The PDK used here is IHP SG13G2 with a modified .lib file: the timing, capacitance and power values were changed, while the .lef, .gds and wire RC files are unchanged. All results below are for the modified .lib, and differ from what the original PDK gives.

### config.mk
export PLATFORM = ihp-sg13g2
export DESIGN_NAME = pic_cmd_arbiter
export DESIGN_NICKNAME = d
export VERILOG_FILES = /design/src/rtl/pic_cmd_arbiter.sv
export SDC_FILE = /design/constraint.sdc
export NUM_CORES = 1
export LEC_CHECK = 0
export BUFFER_PORTS_ARGS = -buffer_cell sg13g2_buf_2
export CORE_ASPECT_RATIO = 0.7
export CORE_MARGIN = 17
export CORE_UTILIZATION = 25
export CTS_BUF_LIST = sg13g2_buf_2 sg13g2_buf_4 sg13g2_buf_8
export CTS_CLUSTER_DIAMETER = 40
export DETAILED_ROUTE_END_ITERATION = 16
export LIB_FILES = /design/modified/sg13g2_stdcell_typ_1p20V_25C.lib
export PLACE_DENSITY = 0.45
export SYNTH_ARGS = -nofsm -noshare
export SYNTH_HDL_FRONTEND = slang
export SYNTH_SLANG_ARGS = --single-unit
### constraint.sdc
create_clock -name clock -period 1.35 [get_ports clock]
set_clock_uncertainty 0.05 [all_clocks]
set_input_delay 0.135 -clock clock [delete_from_list [all_inputs] [get_ports clock]]
set_output_delay 0.135 -clock clock [all_outputs]
set_load 0.05 [all_outputs]
### src/rtl/pic_cmd_arbiter.sv
// Round-robin arbiter sharing one UART transmitter between three framed command sources.
// Frames of up to five bytes are sent MSB-byte-first, with a timeout and an inter-frame gap.
module pic_cmd_arbiter #(
  parameter int unsigned GAP_CYCLES = 16,
  parameter int unsigned TX_TIMEOUT = 4095
) (
  input  logic        clock,
  input  logic        reset_n,
  input  logic [2:0]  req,
  input  logic [39:0] frame0,
  input  logic [39:0] frame1,
  input  logic [39:0] frame2,
  input  logic [2:0]  len0,
  input  logic [2:0]  len1,
  input  logic [2:0]  len2,
  output logic [2:0]  ack,
  output logic [2:0]  err,
  output logic        busy,
  output logic        tx_start,
  output logic [7:0]  tx_byte,
  input  logic        tx_active,
  input  logic        tx_done,
  output logic        timeout_flag
);

  typedef enum logic [2:0] {StIdle, StLoad, StStart, StWaitDone, StGap} state_e;

  localparam logic [11:0] TmoLimit = 12'(TX_TIMEOUT);
  localparam logic [15:0] GapLast  = 16'(GAP_CYCLES - 1);

  state_e      state_q, state_d;
  logic [39:0] sh_q, sh_d;
  logic [2:0]  cnt_q, cnt_d;
  logic [1:0]  g_q, g_d;
  logic [1:0]  last_q, last_d;
  logic [11:0] tmo_q, tmo_d;
  logic [15:0] gap_q, gap_d;
  logic        tx_start_q, tx_start_d;
  logic [7:0]  tx_byte_q, tx_byte_d;
  logic [2:0]  ack_q, ack_d;
  logic [2:0]  err_q, err_d;
  logic        flag_q, flag_d;

  logic [1:0]  c0, c1, win;
  logic [39:0] win_frame;
  logic [2:0]  win_len, win_len_c;
  logic [11:0] tmo_inc;

  function automatic logic [1:0] nxt(input logic [1:0] x);
    return (x == 2'd2) ? 2'd0 : x + 2'd1;
  endfunction

  // Scan last+1, last+2, last (mod 3); only used when req is nonzero.
  always_comb begin
    c0 = nxt(last_q);
    c1 = nxt(c0);
    if (req[c0])      win = c0;
    else if (req[c1]) win = c1;
    else              win = last_q;
  end

  always_comb begin
    unique case (win)
      2'd1:    begin win_frame = frame1; win_len = len1; end
      2'd2:    begin win_frame = frame2; win_len = len2; end
      default: begin win_frame = frame0; win_len = len0; end
    endcase
    win_len_c = (win_len > 3'd5) ? 3'd5 : win_len;
  end

  assign tmo_inc = tmo_q + 12'd1;

  always_comb begin
    state_d    = state_q;
    sh_d       = sh_q;
    cnt_d      = cnt_q;
    g_d        = g_q;
    last_d     = last_q;
    tmo_d      = tmo_q;
    gap_d      = gap_q;
    tx_start_d = 1'b0;
    tx_byte_d  = tx_byte_q;
    ack_d      = 3'b000;
    err_d      = 3'b000;
    flag_d     = flag_q;

    unique case (state_q)
      StIdle: begin
        if (req != 3'b000) begin
          g_d  = win;
          sh_d = win_frame;
          if (win_len_c == 3'd0) begin
            ack_d  = 3'b001 << win;
            last_d = win;
          end else begin
            cnt_d   = win_len_c;
            state_d = StLoad;
          end
        end
      end
      StLoad: begin
        tx_byte_d  = sh_q[39:32];
        sh_d       = {sh_q[31:0], 8'h00};
        cnt_d      = cnt_q - 3'd1;
        tmo_d      = '0;
        tx_start_d = 1'b1;
        state_d    = StStart;
      end
      StStart: begin
        if (tx_active) begin
          tmo_d   = '0;
          state_d = StWaitDone;
        end else if (tmo_inc == TmoLimit) begin
          err_d   = 3'b001 << g_q;
          flag_d  = 1'b1;
          last_d  = g_q;
          gap_d   = '0;
          state_d = (GAP_CYCLES == 0) ? StIdle : StGap;
        end else begin
          tmo_d      = tmo_inc;
          tx_start_d = 1'b1;
        end
      end
      StWaitDone: begin
        if (tx_done) begin
          if (cnt_q != 3'd0) begin
            state_d = StLoad;
          end else begin
            ack_d   = 3'b001 << g_q;
            last_d  = g_q;
            gap_d   = '0;
            state_d = (GAP_CYCLES == 0) ? StIdle : StGap;
          end
        end else if (tmo_inc == TmoLimit) begin
          err_d   = 3'b001 << g_q;
          flag_d  = 1'b1;
          last_d  = g_q;
          gap_d   = '0;
          state_d = (GAP_CYCLES == 0) ? StIdle : StGap;
        end else begin
          tmo_d = tmo_inc;
        end
      end
      StGap: begin
        if (gap_q == GapLast) state_d = StIdle;
        else                  gap_d   = gap_q + 16'd1;
      end
      default: state_d = StIdle;
    endcase
  end

  always_ff @(posedge clock or negedge reset_n) begin
    if (!reset_n) begin
      state_q    <= StIdle;
      sh_q       <= '0;
      cnt_q      <= '0;
      g_q        <= 2'd0;
      last_q     <= 2'd2;
      tmo_q      <= '0;
      gap_q      <= '0;
      tx_start_q <= 1'b0;
      tx_byte_q  <= 8'h00;
      ack_q      <= 3'b000;
      err_q      <= 3'b000;
      flag_q     <= 1'b0;
    end else begin
      state_q    <= state_d;
      sh_q       <= sh_d;
      cnt_q      <= cnt_d;
      g_q        <= g_d;
      last_q     <= last_d;
      tmo_q      <= tmo_d;
      gap_q      <= gap_d;
      tx_start_q <= tx_start_d;
      tx_byte_q  <= tx_byte_d;
      ack_q      <= ack_d;
      err_q      <= err_d;
      flag_q     <= flag_d;
    end
  end

  assign busy         = (state_q != StIdle);
  assign tx_start     = tx_start_q;
  assign tx_byte      = tx_byte_q;
  assign ack          = ack_q;
  assign err          = err_q;
  assign timeout_flag = flag_q;

endmodule

### ihp-sg13g2_excerpts/config.mk
# Excerpt of ihp-sg13g2/config.mk
# A value set with ?= is a default, which the design's own settings replace.
export DONT_USE_CELLS += \
sg13g2_lgcp_1 \
sg13g2_sighold \
sg13g2_slgcp_1 \
sg13g2_dfrbp_2
export IO_PLACER_V ?= Metal2
export IO_PLACER_H ?= Metal3
export CORE_MARGIN ?= 17.5
export PLACE_DENSITY ?= 0.65
export MIN_ROUTING_LAYER    ?= Metal2
export MAX_ROUTING_LAYER    ?= Metal5
### ihp-sg13g2_excerpts/tech.lef
# Excerpt of ihp-sg13g2/lef/sg13g2_tech.lef
LAYER Metal1
  TYPE ROUTING ;
  DIRECTION HORIZONTAL ;
  PITCH 0.42 ;
  WIDTH 0.16 ;
END Metal1
LAYER Metal2
  TYPE ROUTING ;
  DIRECTION VERTICAL ;
  PITCH 0.48 ;
  WIDTH 0.20 ;
END Metal2
LAYER Metal3
  TYPE ROUTING ;
  DIRECTION HORIZONTAL ;
  PITCH 0.42 ;
  WIDTH 0.20 ;
END Metal3
LAYER Metal4
  TYPE ROUTING ;
  DIRECTION VERTICAL ;
  PITCH 0.48 ;
  WIDTH 0.20 ;
END Metal4
LAYER Metal5
  TYPE ROUTING ;
  DIRECTION HORIZONTAL ;
  PITCH 0.42 ;
  WIDTH 0.20 ;
END Metal5
# Excerpt of ihp-sg13g2/lef/sg13g2_stdcell.lef
SITE CoreSite
  CLASS CORE ;
  SIZE 0.48 BY 3.78 ;
END CoreSite
### ihp-sg13g2_excerpts/setRC.tcl
# Excerpt of ihp-sg13g2/setRC.tcl
# kohm/um and pF/um, for estimates until the routed wires are extracted.
set_layer_rc -layer Metal2 -resistance 2.53519E-03 -capacitance 1.69121E-04
set_layer_rc -layer Metal3 -resistance 1.54329E-03 -capacitance 1.82832E-04
set_layer_rc -layer Metal4 -resistance 6.31424E-04 -capacitance 1.66454E-04
set_layer_rc -layer Metal5 -resistance 6.84051E-04 -capacitance 8.57431E-05
set_wire_rc -signal -resistance 2.07259E-03 -capacitance 1.73072E-04
set_wire_rc -clock -resistance 2.48603E-03 -capacitance 1.44812E-04
### ihp-sg13g2_excerpts/modified/cells.lib
/* modified .lib (not the original values) */
/* Excerpt of the modified library that the flow read. It holds, for a selection of cell families,
   the type with the most total area after synthesis. Some cells of the worst setup path after
   synthesis are included. Some of that path's arcs have their delay table, with only the index
   points near the path's slews and loads. Where several tables fit an arc's edges, the slowest sets
   its delay; tables that set no delay on this path are left out. The other tables are samples, cut
   to their first index points. Other cells, attributes and tables are omitted. */
/* /design/modified/sg13g2_stdcell_typ_1p20V_25C.lib (modified) */
library (sg13g2_stdcell_typ_1p20V_25C) {
  delay_model : table_lookup;
  capacitive_load_unit (1,pf);
  leakage_power_unit : "1pW";
  time_unit : "1ns";
  voltage_unit : "1V";
  nom_voltage : 1.2;
  power_lut_template (POWER_7x7ds1) {
    variable_1 : input_transition_time;
    variable_2 : total_output_net_capacitance;
  }
  lu_table_template (TIMING_DELAY_7x7ds1) {
    variable_1 : input_net_transition;
    variable_2 : total_output_net_capacitance;
  }
  power_lut_template (passive_POWER_7x1ds1) {
    variable_1 : input_transition_time;
  }
  cell (sg13g2_a221oi_1) {
    area : 14.5152;
    pin (Y) {
      direction : "output";
      function : "!((A1*A2)+(B1*B2)+C1)";
      max_capacitance : 0.3;
      timing () {
        related_pin : "B2";
        timing_sense : negative_unate;
        timing_type : combinational;
        when : "(A1 * !A2 * B1 * !C1)";
        cell_fall (TIMING_DELAY_7x7ds1) {
          index_1 ("0.0186, 0.0966");
          index_2 ("0.001, 0.0234");
          values ( \
            "0.048889, 0.141666", \
            "0.0784067, 0.178478" \
          );
        }
      }
    }
    pin (A1) {
      direction : "input";
      capacitance : 0.00278856;
      rise_capacitance : 0.00276477;
      fall_capacitance : 0.00281234;
    }
    pin (A2) {
      direction : "input";
      capacitance : 0.00282232;
      rise_capacitance : 0.00286771;
      fall_capacitance : 0.00277694;
    }
    pin (B1) {
      direction : "input";
      capacitance : 0.00274906;
      rise_capacitance : 0.00274124;
      fall_capacitance : 0.00275688;
    }
    pin (B2) {
      direction : "input";
      capacitance : 0.00283935;
      rise_capacitance : 0.00290013;
      fall_capacitance : 0.00277858;
    }
    pin (C1) {
      direction : "input";
      capacitance : 0.00268455;
      rise_capacitance : 0.00275737;
      fall_capacitance : 0.00261172;
    }
  }
  cell (sg13g2_a22oi_1) {
    area : 10.8486;
    cell_leakage_power : 109.703;
    pin (Y) {
      direction : "output";
      function : "!((A1*A2)+(B1*B2))";
      max_capacitance : 0.3;
      internal_power () {
        related_pin : "B2";
        rise_power (POWER_7x7ds1) {
          index_1 ("0.0186, 0.0966, 0.174");
          index_2 ("0.001, 0.0234, 0.039");
          values ( \
            "0.00360572, 0.0039462, 0.00392977", \
            "0.00323674, 0.00363113, 0.00371532", \
            "0.00330976, 0.00360408, 0.00359219" \
          );
        }
      }
    }
    pin (A1) {
      direction : "input";
      capacitance : 0.00291739;
      rise_capacitance : 0.00289574;
      fall_capacitance : 0.00293905;
    }
    pin (A2) {
      direction : "input";
      capacitance : 0.00290995;
      rise_capacitance : 0.00295824;
      fall_capacitance : 0.00286167;
    }
    pin (B1) {
      direction : "input";
      capacitance : 0.0028556;
      rise_capacitance : 0.00298455;
      fall_capacitance : 0.00272666;
    }
    pin (B2) {
      direction : "input";
      capacitance : 0.00283447;
      rise_capacitance : 0.00289406;
      fall_capacitance : 0.00277488;
    }
  }
  cell (sg13g2_and2_1) {
    area : 9.072;
    cell_leakage_power : 100.455;
    pin (X) {
      direction : "output";
      function : "(A*B)";
      max_capacitance : 0.3;
      timing () {
        related_pin : "A";
        timing_sense : positive_unate;
        timing_type : combinational;
        cell_fall (TIMING_DELAY_7x7ds1) {
          index_1 ("0.0186, 0.0966");
          index_2 ("0.001, 0.0234");
          values ( \
            "0.049051, 0.0976993", \
            "0.0782456, 0.128107" \
          );
        }
      }
      timing () {
        related_pin : "B";
        timing_sense : positive_unate;
        timing_type : combinational;
        cell_fall (TIMING_DELAY_7x7ds1) {
          index_1 ("0.0186, 0.0966, 0.174");
          index_2 ("0.001, 0.0234");
          values ( \
            "0.053457, 0.10263", \
            "0.0847083, 0.134865", \
            "0.10515, 0.156479" \
          );
        }
      }
    }
    pin (A) {
      direction : "input";
      capacitance : 0.00277139;
      rise_capacitance : 0.00277336;
      fall_capacitance : 0.00276941;
    }
    pin (B) {
      direction : "input";
      capacitance : 0.00276437;
      rise_capacitance : 0.00282256;
      fall_capacitance : 0.00270619;
    }
  }
  cell (sg13g2_buf_1) {
    area : 7.2576;
    cell_leakage_power : 83.8409;
    pin (X) {
      direction : "output";
      function : "A";
      max_capacitance : 0.3;
    }
    pin (A) {
      direction : "input";
      capacitance : 0.00221812;
      rise_capacitance : 0.00224688;
      fall_capacitance : 0.00218937;
    }
  }
  cell (sg13g2_buf_8) {
    area : 23.5872;
    pin (X) {
      direction : "output";
      function : "A";
      max_capacitance : 2.4;
      timing () {
        related_pin : "A";
        timing_sense : positive_unate;
        timing_type : combinational;
        cell_fall (TIMING_DELAY_7x7ds1) {
          index_1 ("0.0186, 0.0966, 0.174");
          index_2 ("0.001, 0.1872");
          values ( \
            "0.0674537, 0.137585", \
            "0.107212, 0.178638", \
            "0.133683, 0.207424" \
          );
        }
      }
    }
    pin (A) {
      direction : "input";
      capacitance : 0.00839446;
      rise_capacitance : 0.00853467;
      fall_capacitance : 0.00825427;
    }
  }
  cell (sg13g2_dfrbpq_1) {
    area : 48.9888;
    cell_leakage_power : 408.413;
    pin (Q) {
      direction : "output";
      function : "IQ";
      max_capacitance : 0.3;
      timing () {
        related_pin : "CLK";
        timing_sense : non_unate;
        timing_type : rising_edge;
        cell_fall (TIMING_DELAY_7x7ds1) {
          index_1 ("0.0186, 0.0966");
          index_2 ("0.001, 0.0234, 0.039");
          values ( \
            "0.128057, 0.173568, 0.202297", \
            "0.159272, 0.204888, 0.23373" \
          );
        }
      }
    }
    pin (CLK) {
      direction : "input";
      capacitance : 0.00279738;
      rise_capacitance : 0.00299904;
      fall_capacitance : 0.0025621;
      internal_power () {
        rise_power (passive_POWER_7x1ds1) {
          index_1 ("0.0186, 0.0966");
          values ( \
            "0.00872697, 0.0084218" \
          );
        }
      }
    }
    pin (D) {
      direction : "input";
      capacitance : 0.00143382;
      rise_capacitance : 0.00142363;
      fall_capacitance : 0.00144402;
    }
    pin (RESET_B) {
      direction : "input";
      capacitance : 0.00513753;
      rise_capacitance : 0.00514756;
      fall_capacitance : 0.00512916;
    }
    ff (IQ,IQN) {
      clear : "RESET_B'";
      clocked_on : "CLK";
      next_state : "D";
    }
  }
  cell (sg13g2_inv_1) {
    area : 5.4432;
    cell_leakage_power : 24.5712;
    pin (Y) {
      direction : "output";
      function : "!(A)";
      max_capacitance : 0.3;
      timing () {
        related_pin : "A";
        timing_sense : negative_unate;
        timing_type : combinational;
        cell_rise (TIMING_DELAY_7x7ds1) {
          index_1 ("0.0186, 0.0966, 0.174");
          index_2 ("0.001, 0.0234, 0.039");
          values ( \
            "0.0129558, 0.053485, 0.0807263", \
            "0.025095, 0.0802488, 0.108575", \
            "0.0311594, 0.101449, 0.133079" \
          );
        }
      }
    }
    pin (A) {
      direction : "input";
      capacitance : 0.00246601;
      rise_capacitance : 0.00251051;
      fall_capacitance : 0.00242151;
    }
  }
  cell (sg13g2_mux2_1) {
    area : 18.144;
    cell_leakage_power : 128.096;
    pin (X) {
      direction : "output";
      function : "(!S*A0)+(S*A1)";
      max_capacitance : 0.3;
      timing () {
        related_pin : "A0";
        timing_sense : positive_unate;
        timing_type : combinational;
        cell_rise (TIMING_DELAY_7x7ds1) {
          index_1 ("0.0186, 0.0966");
          index_2 ("0.001, 0.0234");
          values ( \
            "0.0606548, 0.114873", \
            "0.08792, 0.142394" \
          );
        }
      }
    }
    pin (A0) {
      direction : "input";
      capacitance : 0.00225225;
      rise_capacitance : 0.00228664;
      fall_capacitance : 0.00221784;
    }
    pin (A1) {
      direction : "input";
      capacitance : 0.00233653;
      rise_capacitance : 0.00237079;
      fall_capacitance : 0.00230228;
    }
    pin (S) {
      direction : "input";
      capacitance : 0.00409075;
      rise_capacitance : 0.00412824;
      fall_capacitance : 0.00405326;
    }
  }
  cell (sg13g2_nand2_1) {
    area : 7.2576;
    cell_leakage_power : 38.1854;
    pin (Y) {
      direction : "output";
      function : "!(A*B)";
      max_capacitance : 0.3;
      timing () {
        related_pin : "A";
        timing_sense : negative_unate;
        timing_type : combinational;
        cell_rise (TIMING_DELAY_7x7ds1) {
          index_1 ("0.0186, 0.0966");
          index_2 ("0.001, 0.0234");
          values ( \
            "0.0170385, 0.0651452", \
            "0.0327792, 0.0971347" \
          );
        }
      }
    }
    pin (A) {
      direction : "input";
      capacitance : 0.0024819;
      rise_capacitance : 0.00251777;
      fall_capacitance : 0.00244603;
    }
    pin (B) {
      direction : "input";
      capacitance : 0.00256118;
      rise_capacitance : 0.00266259;
      fall_capacitance : 0.00245977;
    }
  }
  cell (sg13g2_nor2_1) {
    area : 7.2576;
    cell_leakage_power : 38.974;
    pin (Y) {
      direction : "output";
      function : "!(A+B)";
      max_capacitance : 0.3;
    }
    pin (A) {
      direction : "input";
      capacitance : 0.00234132;
      rise_capacitance : 0.00231938;
      fall_capacitance : 0.00236327;
    }
    pin (B) {
      direction : "input";
      capacitance : 0.00224768;
      rise_capacitance : 0.00230443;
      fall_capacitance : 0.00219091;
    }
  }
  cell (sg13g2_nor2_2) {
    area : 10.8864;
    pin (Y) {
      direction : "output";
      function : "!(A+B)";
      max_capacitance : 0.3;
      timing () {
        related_pin : "B";
        timing_sense : negative_unate;
        timing_type : combinational;
        cell_rise (TIMING_DELAY_7x7ds1) {
          index_1 ("0.0186, 0.0966");
          index_2 ("0.001, 0.0234");
          values ( \
            "0.0332352, 0.106269", \
            "0.0551958, 0.142569" \
          );
        }
      }
    }
    pin (A) {
      direction : "input";
      capacitance : 0.00446856;
      rise_capacitance : 0.00443335;
      fall_capacitance : 0.00450376;
    }
    pin (B) {
      direction : "input";
      capacitance : 0.00431533;
      rise_capacitance : 0.00442836;
      fall_capacitance : 0.00420228;
    }
  }
  cell (sg13g2_o21ai_1) {
    area : 9.072;
    cell_leakage_power : 101.312;
    pin (Y) {
      direction : "output";
      function : "!((A1+A2)*B1)";
      max_capacitance : 0.3;
      timing () {
        related_pin : "A1";
        timing_sense : negative_unate;
        timing_type : combinational;
        cell_rise (TIMING_DELAY_7x7ds1) {
          index_1 ("0.0186, 0.0966");
          index_2 ("0.001, 0.0234");
          values ( \
            "0.0414417, 0.138649", \
            "0.0591159, 0.15874" \
          );
        }
      }
      internal_power () {
        related_pin : "B1";
        rise_power (POWER_7x7ds1) {
          index_1 ("0.0186, 0.0966, 0.174");
          index_2 ("0.001, 0.0234");
          values ( \
            "0.00132913, 0.00173218", \
            "0.00120876, 0.00154695", \
            "0.00132513, 0.00143342" \
          );
        }
      }
    }
    pin (A1) {
      direction : "input";
      capacitance : 0.00252866;
      rise_capacitance : 0.00259813;
      fall_capacitance : 0.00245919;
    }
    pin (A2) {
      direction : "input";
      capacitance : 0.00250545;
      rise_capacitance : 0.00264566;
      fall_capacitance : 0.00236525;
    }
    pin (B1) {
      direction : "input";
      capacitance : 0.00240722;
      rise_capacitance : 0.00247472;
      fall_capacitance : 0.00233973;
    }
  }
  cell (sg13g2_or2_1) {
    area : 9.072;
    cell_leakage_power : 60.8944;
    pin (X) {
      direction : "output";
      function : "(A+B)";
      max_capacitance : 0.3;
    }
    pin (A) {
      direction : "input";
      capacitance : 0.00209844;
      rise_capacitance : 0.00209041;
      fall_capacitance : 0.00210646;
    }
    pin (B) {
      direction : "input";
      capacitance : 0.00195255;
      rise_capacitance : 0.00199662;
      fall_capacitance : 0.00190848;
    }
  }
  cell (sg13g2_or4_1) {
    area : 14.5152;
    pin (X) {
      direction : "output";
      function : "(A+B+C+D)";
      max_capacitance : 0.3;
      timing () {
        related_pin : "B";
        timing_sense : positive_unate;
        timing_type : combinational;
        cell_fall (TIMING_DELAY_7x7ds1) {
          index_1 ("0.0966, 0.174, 0.3294");
          index_2 ("0.001, 0.0234, 0.039");
          values ( \
            "0.166281, 0.235953, 0.269087", \
            "0.182126, 0.252286, 0.285608", \
            "0.20671, 0.279226, 0.313066" \
          );
        }
      }
    }
    pin (A) {
      direction : "input";
      capacitance : 0.00219967;
      rise_capacitance : 0.00221087;
      fall_capacitance : 0.00218848;
    }
    pin (B) {
      direction : "input";
      capacitance : 0.00212258;
      rise_capacitance : 0.00215241;
      fall_capacitance : 0.00209275;
    }
    pin (C) {
      direction : "input";
      capacitance : 0.00209473;
      rise_capacitance : 0.00213806;
      fall_capacitance : 0.00205141;
    }
    pin (D) {
      direction : "input";
      capacitance : 0.00202495;
      rise_capacitance : 0.00211358;
      fall_capacitance : 0.00193631;
    }
  }
  cell (sg13g2_xor2_1) {
    area : 14.5152;
    cell_leakage_power : 85.0158;
    pin (X) {
      direction : "output";
      function : "(A^B)";
      max_capacitance : 0.3;
      timing () {
        related_pin : "A";
        timing_sense : non_unate;
        timing_type : combinational;
        cell_rise (TIMING_DELAY_7x7ds1) {
          index_1 ("0.0186, 0.0966, 0.174");
          index_2 ("0.001, 0.0234");
          values ( \
            "0.0411083, 0.133467", \
            "0.0611377, 0.156637", \
            "0.073395, 0.176141" \
          );
        }
      }
    }
    pin (A) {
      direction : "input";
      capacitance : 0.00545801;
      rise_capacitance : 0.00552297;
      fall_capacitance : 0.00539304;
    }
    pin (B) {
      direction : "input";
      capacitance : 0.00487883;
      rise_capacitance : 0.00495593;
      fall_capacitance : 0.00480173;
    }
  }
}
Results with the modified .lib:
# The excerpt's cells in the synthesized netlist
[synth_cell_usage]
columns = ["lib_cell", "n", "area_um2"]
rows = [
  ["dfrbpq_1", 94, 4604.9],
  ["o21ai_1", 153, 1388.0],
  ["a22oi_1", 36, 390.5],
  ["or2_1", 36, 326.6],
  ["nor2_1", 44, 319.3],
  ["buf_1", 33, 239.5],
  ["mux2_1", 11, 199.6],
  ["nand2_1", 26, 188.7],
  ["buf_8", 6, 141.5],
  ["xor2_1", 8, 116.1],
  ["and2_1", 10, 90.7],
  ["inv_1", 14, 76.2],
  ["a221oi_1", 3, 43.5],
  ["or4_1", 2, 29.0],
  ["nor2_2", 2, 21.8],
  ["other types (19)", 141, 1431.6],
  ["total", 619, 9607.7],
]

# Worst setup path after synthesis, arc by arc
# No wires, ideal clock.
[synth_launch]
kind = "reg-to-reg"
launch_clock_arrival_ns = 0.0000
[synth_path_arcs]
columns = ["lib_cell", "arc", "edge_in_out", "input_transition_ns", "fanout", "output_load_pF", "cell_delay_ns"]
rows = [
  ["dfrbpq_1", "CLK to Q", "rise to fall", 0.0000, 1, 0.0082, 0.1353],
  ["buf_8", "A to X", "fall to fall", 0.0293, 9, 0.0252, 0.0820],
  ["and2_1", "A to X", "fall to fall", 0.0271, 2, 0.0055, 0.0621],
  ["a21o_2", "A2 to X", "fall to fall", 0.0248, 3, 0.0126, 0.1450],
  ["buf_8", "A to X", "fall to fall", 0.0441, 10, 0.0242, 0.0892],
  ["nor2_2", "B to Y", "fall to rise", 0.0273, 1, 0.0029, 0.0420],
  ["a221oi_1", "B2 to Y", "rise to fall", 0.0341, 5, 0.0116, 0.0993],
  ["or4_1", "B to X", "fall to fall", 0.1134, 1, 0.0082, 0.1923],
  ["buf_8", "A to X", "fall to fall", 0.0482, 4, 0.0113, 0.0864],
  ["and2_1", "B to X", "fall to fall", 0.0224, 1, 0.0029, 0.0591],
  ["a22oi_1", "A2 to Y", "fall to rise", 0.0182, 1, 0.0014, 0.0624],
]
[synth_capture]
arrival_ns = 1.0552
t_required_ns = 1.1951
path_slack_ns = 0.1399

Results with the modified .lib:
==> impl_metrics.yaml <==
outcome:
  outcome: "complete, but fails checks"
  violations: "max-fanout violations"
worst_setup_path:
  endpoint_kind: "flop"
  rr_startpoint: "gap_q[1]$_DFFE_PN0P_"
  cp_max_fo: 7
  start_kind: "flop"
  path_class: "reg -> reg"
  worstPathRequired_ps: 1450
  slowest_stage: "and4_1"
  slowest_delay_ps: 230
  rr_endpoint: "gap_q[15]$_DFFE_PN0P_"
  worst_ep_arrival_time_ps: 1360
  rr_worst_depth: 7
  cp.buffers_inverters: 0
  crit_chain: "and4_1, nand4_1, nor3_2, and4_1, a21oi_1, o21ai_1, nand2_1"
  ff2ff_setup_slack_ps: 90
  crit_family: "simple AND/OR/NAND/NOR gates"
  worst_path_most_repeated_cell: "and4_1"
synth:
  synth_area_leader_cell: "dfrbpq_1"
  synthSimpleGateAreaFrac_pct: 19.7
  synth.most_common_cell: "o21ai_1"
  synth-seq-area-share_pct: 47.9
  synthCells: 619
  yosysWarningCount: 1
  synthMuxAreaShare_pct: 2.08
  synthesis.nets: 755
  netlist.area_leader.share_pct: 47.9
  synth_compound_area_share_pct: 22.6
  synth.area.top_cells: "dfrbpq_1, o21ai_1, a22oi_1, or2_1, nor2_1"
  ys_seq_elements: 94
  synth_comb_area_leader: "compound AO/OA/AOI/OAI gates"
  ys_top_cells_by_count: "o21ai_1, dfrbpq_1, nor2_1"
  synth_cell_types: 34
  syn_avg_cell_area_um2: 15.5
  syn-cell-area_mm2: 0.00961
  ys.flop_type: "dfrbpq_1"
  synthXorXnorAreaFrac_pct: 1.36
floorplan:
  die_area_mm2: 0.0531
  design.core.area_mm2: 0.0371
  taps: 0
  ios: 153
  num_rows: 42
  die_height_um: 198
  initial_core_util_pct: 25.9
  die_x_um: 268
finish:
  fin_cells: 875
  drive_gt1_share_pct: 24.0
  regArea_mm2: 0.00461
  final_area_mm2: 0.0125
  fillCellCount: 2466
  multi_input_comb_area_mm2: 0.00440
  n_antenna_cell: 0
  area_growth_pct: 29.8
  final_util_pct: 33.6
  fin_nets: 1011
sta:
  post-route-min-period_ps: 1260
  finalMaxSlewViolations: 0
  slew_headroom_pct: 86.8
  finalCritPeriodShare_pct: 93.4
  worstMarginPinSlew_ps: 331
  fmax_ghz: 0.793
  hold_viol_final: 0
  drv_fanout: 1
  hold_slack_ps: 15.2
  setup_violations: 0
min_path:
  worstHoldStart: "frame2[13]"
  hold_end: "sh_q[13]$_DFFE_PN0P_"
  hold_path_depth: 3
  min_path_type: "in -> reg"
clocking:
  cts_buffers: 17
  cts.sinks: 94
  htree_levels: 4
  cts-root-buf: "buf_8"
  cts_tree: "done"
  insertion_delay_ps: 250
  clk_path_buf_depth: 2
  clk_pin_slew_ps: 30
drt:
  routed_wl_um: 26000
  wl_per_cell_um: 29.7
  antenna_left: 0
  wl_metal3_um: 13300
  first_iter_violations: 268
  firstDrtPassIters: 4
  wl_metal4_um: 299
  dr_total_vias: 5246
  via_per_inst: 6.00
  wl_metal2_um: 12400
  post-route-drc-count: 0
place:
  io_buffers: 152
  gp_congestion: 0.565
  place_inst: 815
  place_area_mm2: 0.0114
  hpwl_um: 20900
global_routing:
  grt_max_degree: 17
  antenna_found_initial: 0
  grt.total_usage_pct: 6.47
  grt_pass1_wl_um: 39400
  grt-ovfl-total: 0
  grt_pass1_vias: 5718
pwr:
  power.density_mw_per_mm2: 848
  p_leak_nw: 962
  worst_ir_drop_vdd_uv: 9960
  finalPower_mw: 10.6
job:
  drv_cap: 0
[cell type report]
type / instances / area share (%)
Timing Repair Buffer: 290 / 23.8
Multi-Input combinational cell: 458 / 35.2
Clock buffer: 19 / 3.36
Inverter: 14 / 0.611
Sequential cell: 94 / 37.0
[power breakdown]
group	internal [mW]	switching (mW)	total, mW
sequential	4.22	0.527	4.74
combinational	1.91	2.14	4.05
clock	1.05	0.738	1.79
[worst max path at each step]
stage,end,depth (start not counted),slack (ps),start
after floorplan,cnt_q[0]$_DFFE_PN0P_,10,140,last_q[1]$_DFFE_PN1P_
after global placement,cnt_q[0]$_DFFE_PN0P_,8,80,req[1]
after detailed placement,cnt_q[0]$_DFFE_PN0P_,8,30,req[1]
after CTS,cnt_q[0]$_DFFE_PN0P_,7,60,last_q[1]$_DFFE_PN1P_
after global routing,cnt_q[0]$_DFFE_PN0P_,7,-0.7,last_q[1]$_DFFE_PN1P_
final,gap_q[15]$_DFFE_PN0P_,7,90,gap_q[1]$_DFFE_PN0P_
[stage by stage]
stage	TNS [ps]	setup WS (ps)
2_1_floorplan	0	140
4_1_cts	0	55.8
5_1_grt	-0.695	-0.695
3_3_place_gp	0	82.3
6_report	0	89.7
3_5_place_dp	0	29.0
[placed cells by master (no fill, tap or decap), types with 18 or more instances in the layout]
cell	synthesis	routed
a22oi_1	36	36
dlygate4sd3_1	0	39
nand2b_1	19	19
dfrbpq_1	94	92
buf_1	33	70
buf_2	9	169
nand2_1	26	26
buf_8	6	29
a21oi_1	31	31
o21ai_1	153	153
nor3_1	18	18
or2_1	36	36
nor2_1	44	44
[what timing repair did]
action / in CTS / in global routing
endpoints found under the setup margin: 0 / 12
setup buffers: 0 / 2
endpoints found under the hold margin: 26 / 6
resized for setup: 0 / 4
hold buffers: 32 / 7
[worst min-delay path: cells and delay by family]
| kind | cells | cell delay, ps |
|---|---|---|
| compound gates | 2 | 80 |
| buf+inv | 1 | 60 |
[kinds of logic after synthesis]
kind of cell,after synthesis
muxes,11
xor gates and xnor gates,9
AOI/OAI and AO/OA,228
DFF,94
and+or+nand+nor,210
buffers and inverters,67
[flip-flops by register name (all words and copies together) (netlist names)]
| signal | cells |
|---|---|
| ack | 3 |
| state_q | 3 |
| cnt_q | 3 |
| tx_start | 1 |
| sh_q | 40 |
| last_q | 2 |
| err | 3 |
| timeout_flag | 1 |
| tx_byte | 8 |
| tmo_q | 12 |
| g_q | 2 |
| gap_q | 16 |
[layer usage]
layer   GRT usage [%]  vias to the layer above  part of all wire [%]
Metal5              0                        -                     0
Metal2           14.0                     2401                    48
Metal3           12.1                       68                    51
Metal4              0                        0                   1.2
Metal1              -                     2777                     -
(Power assumes the default switching activity.)
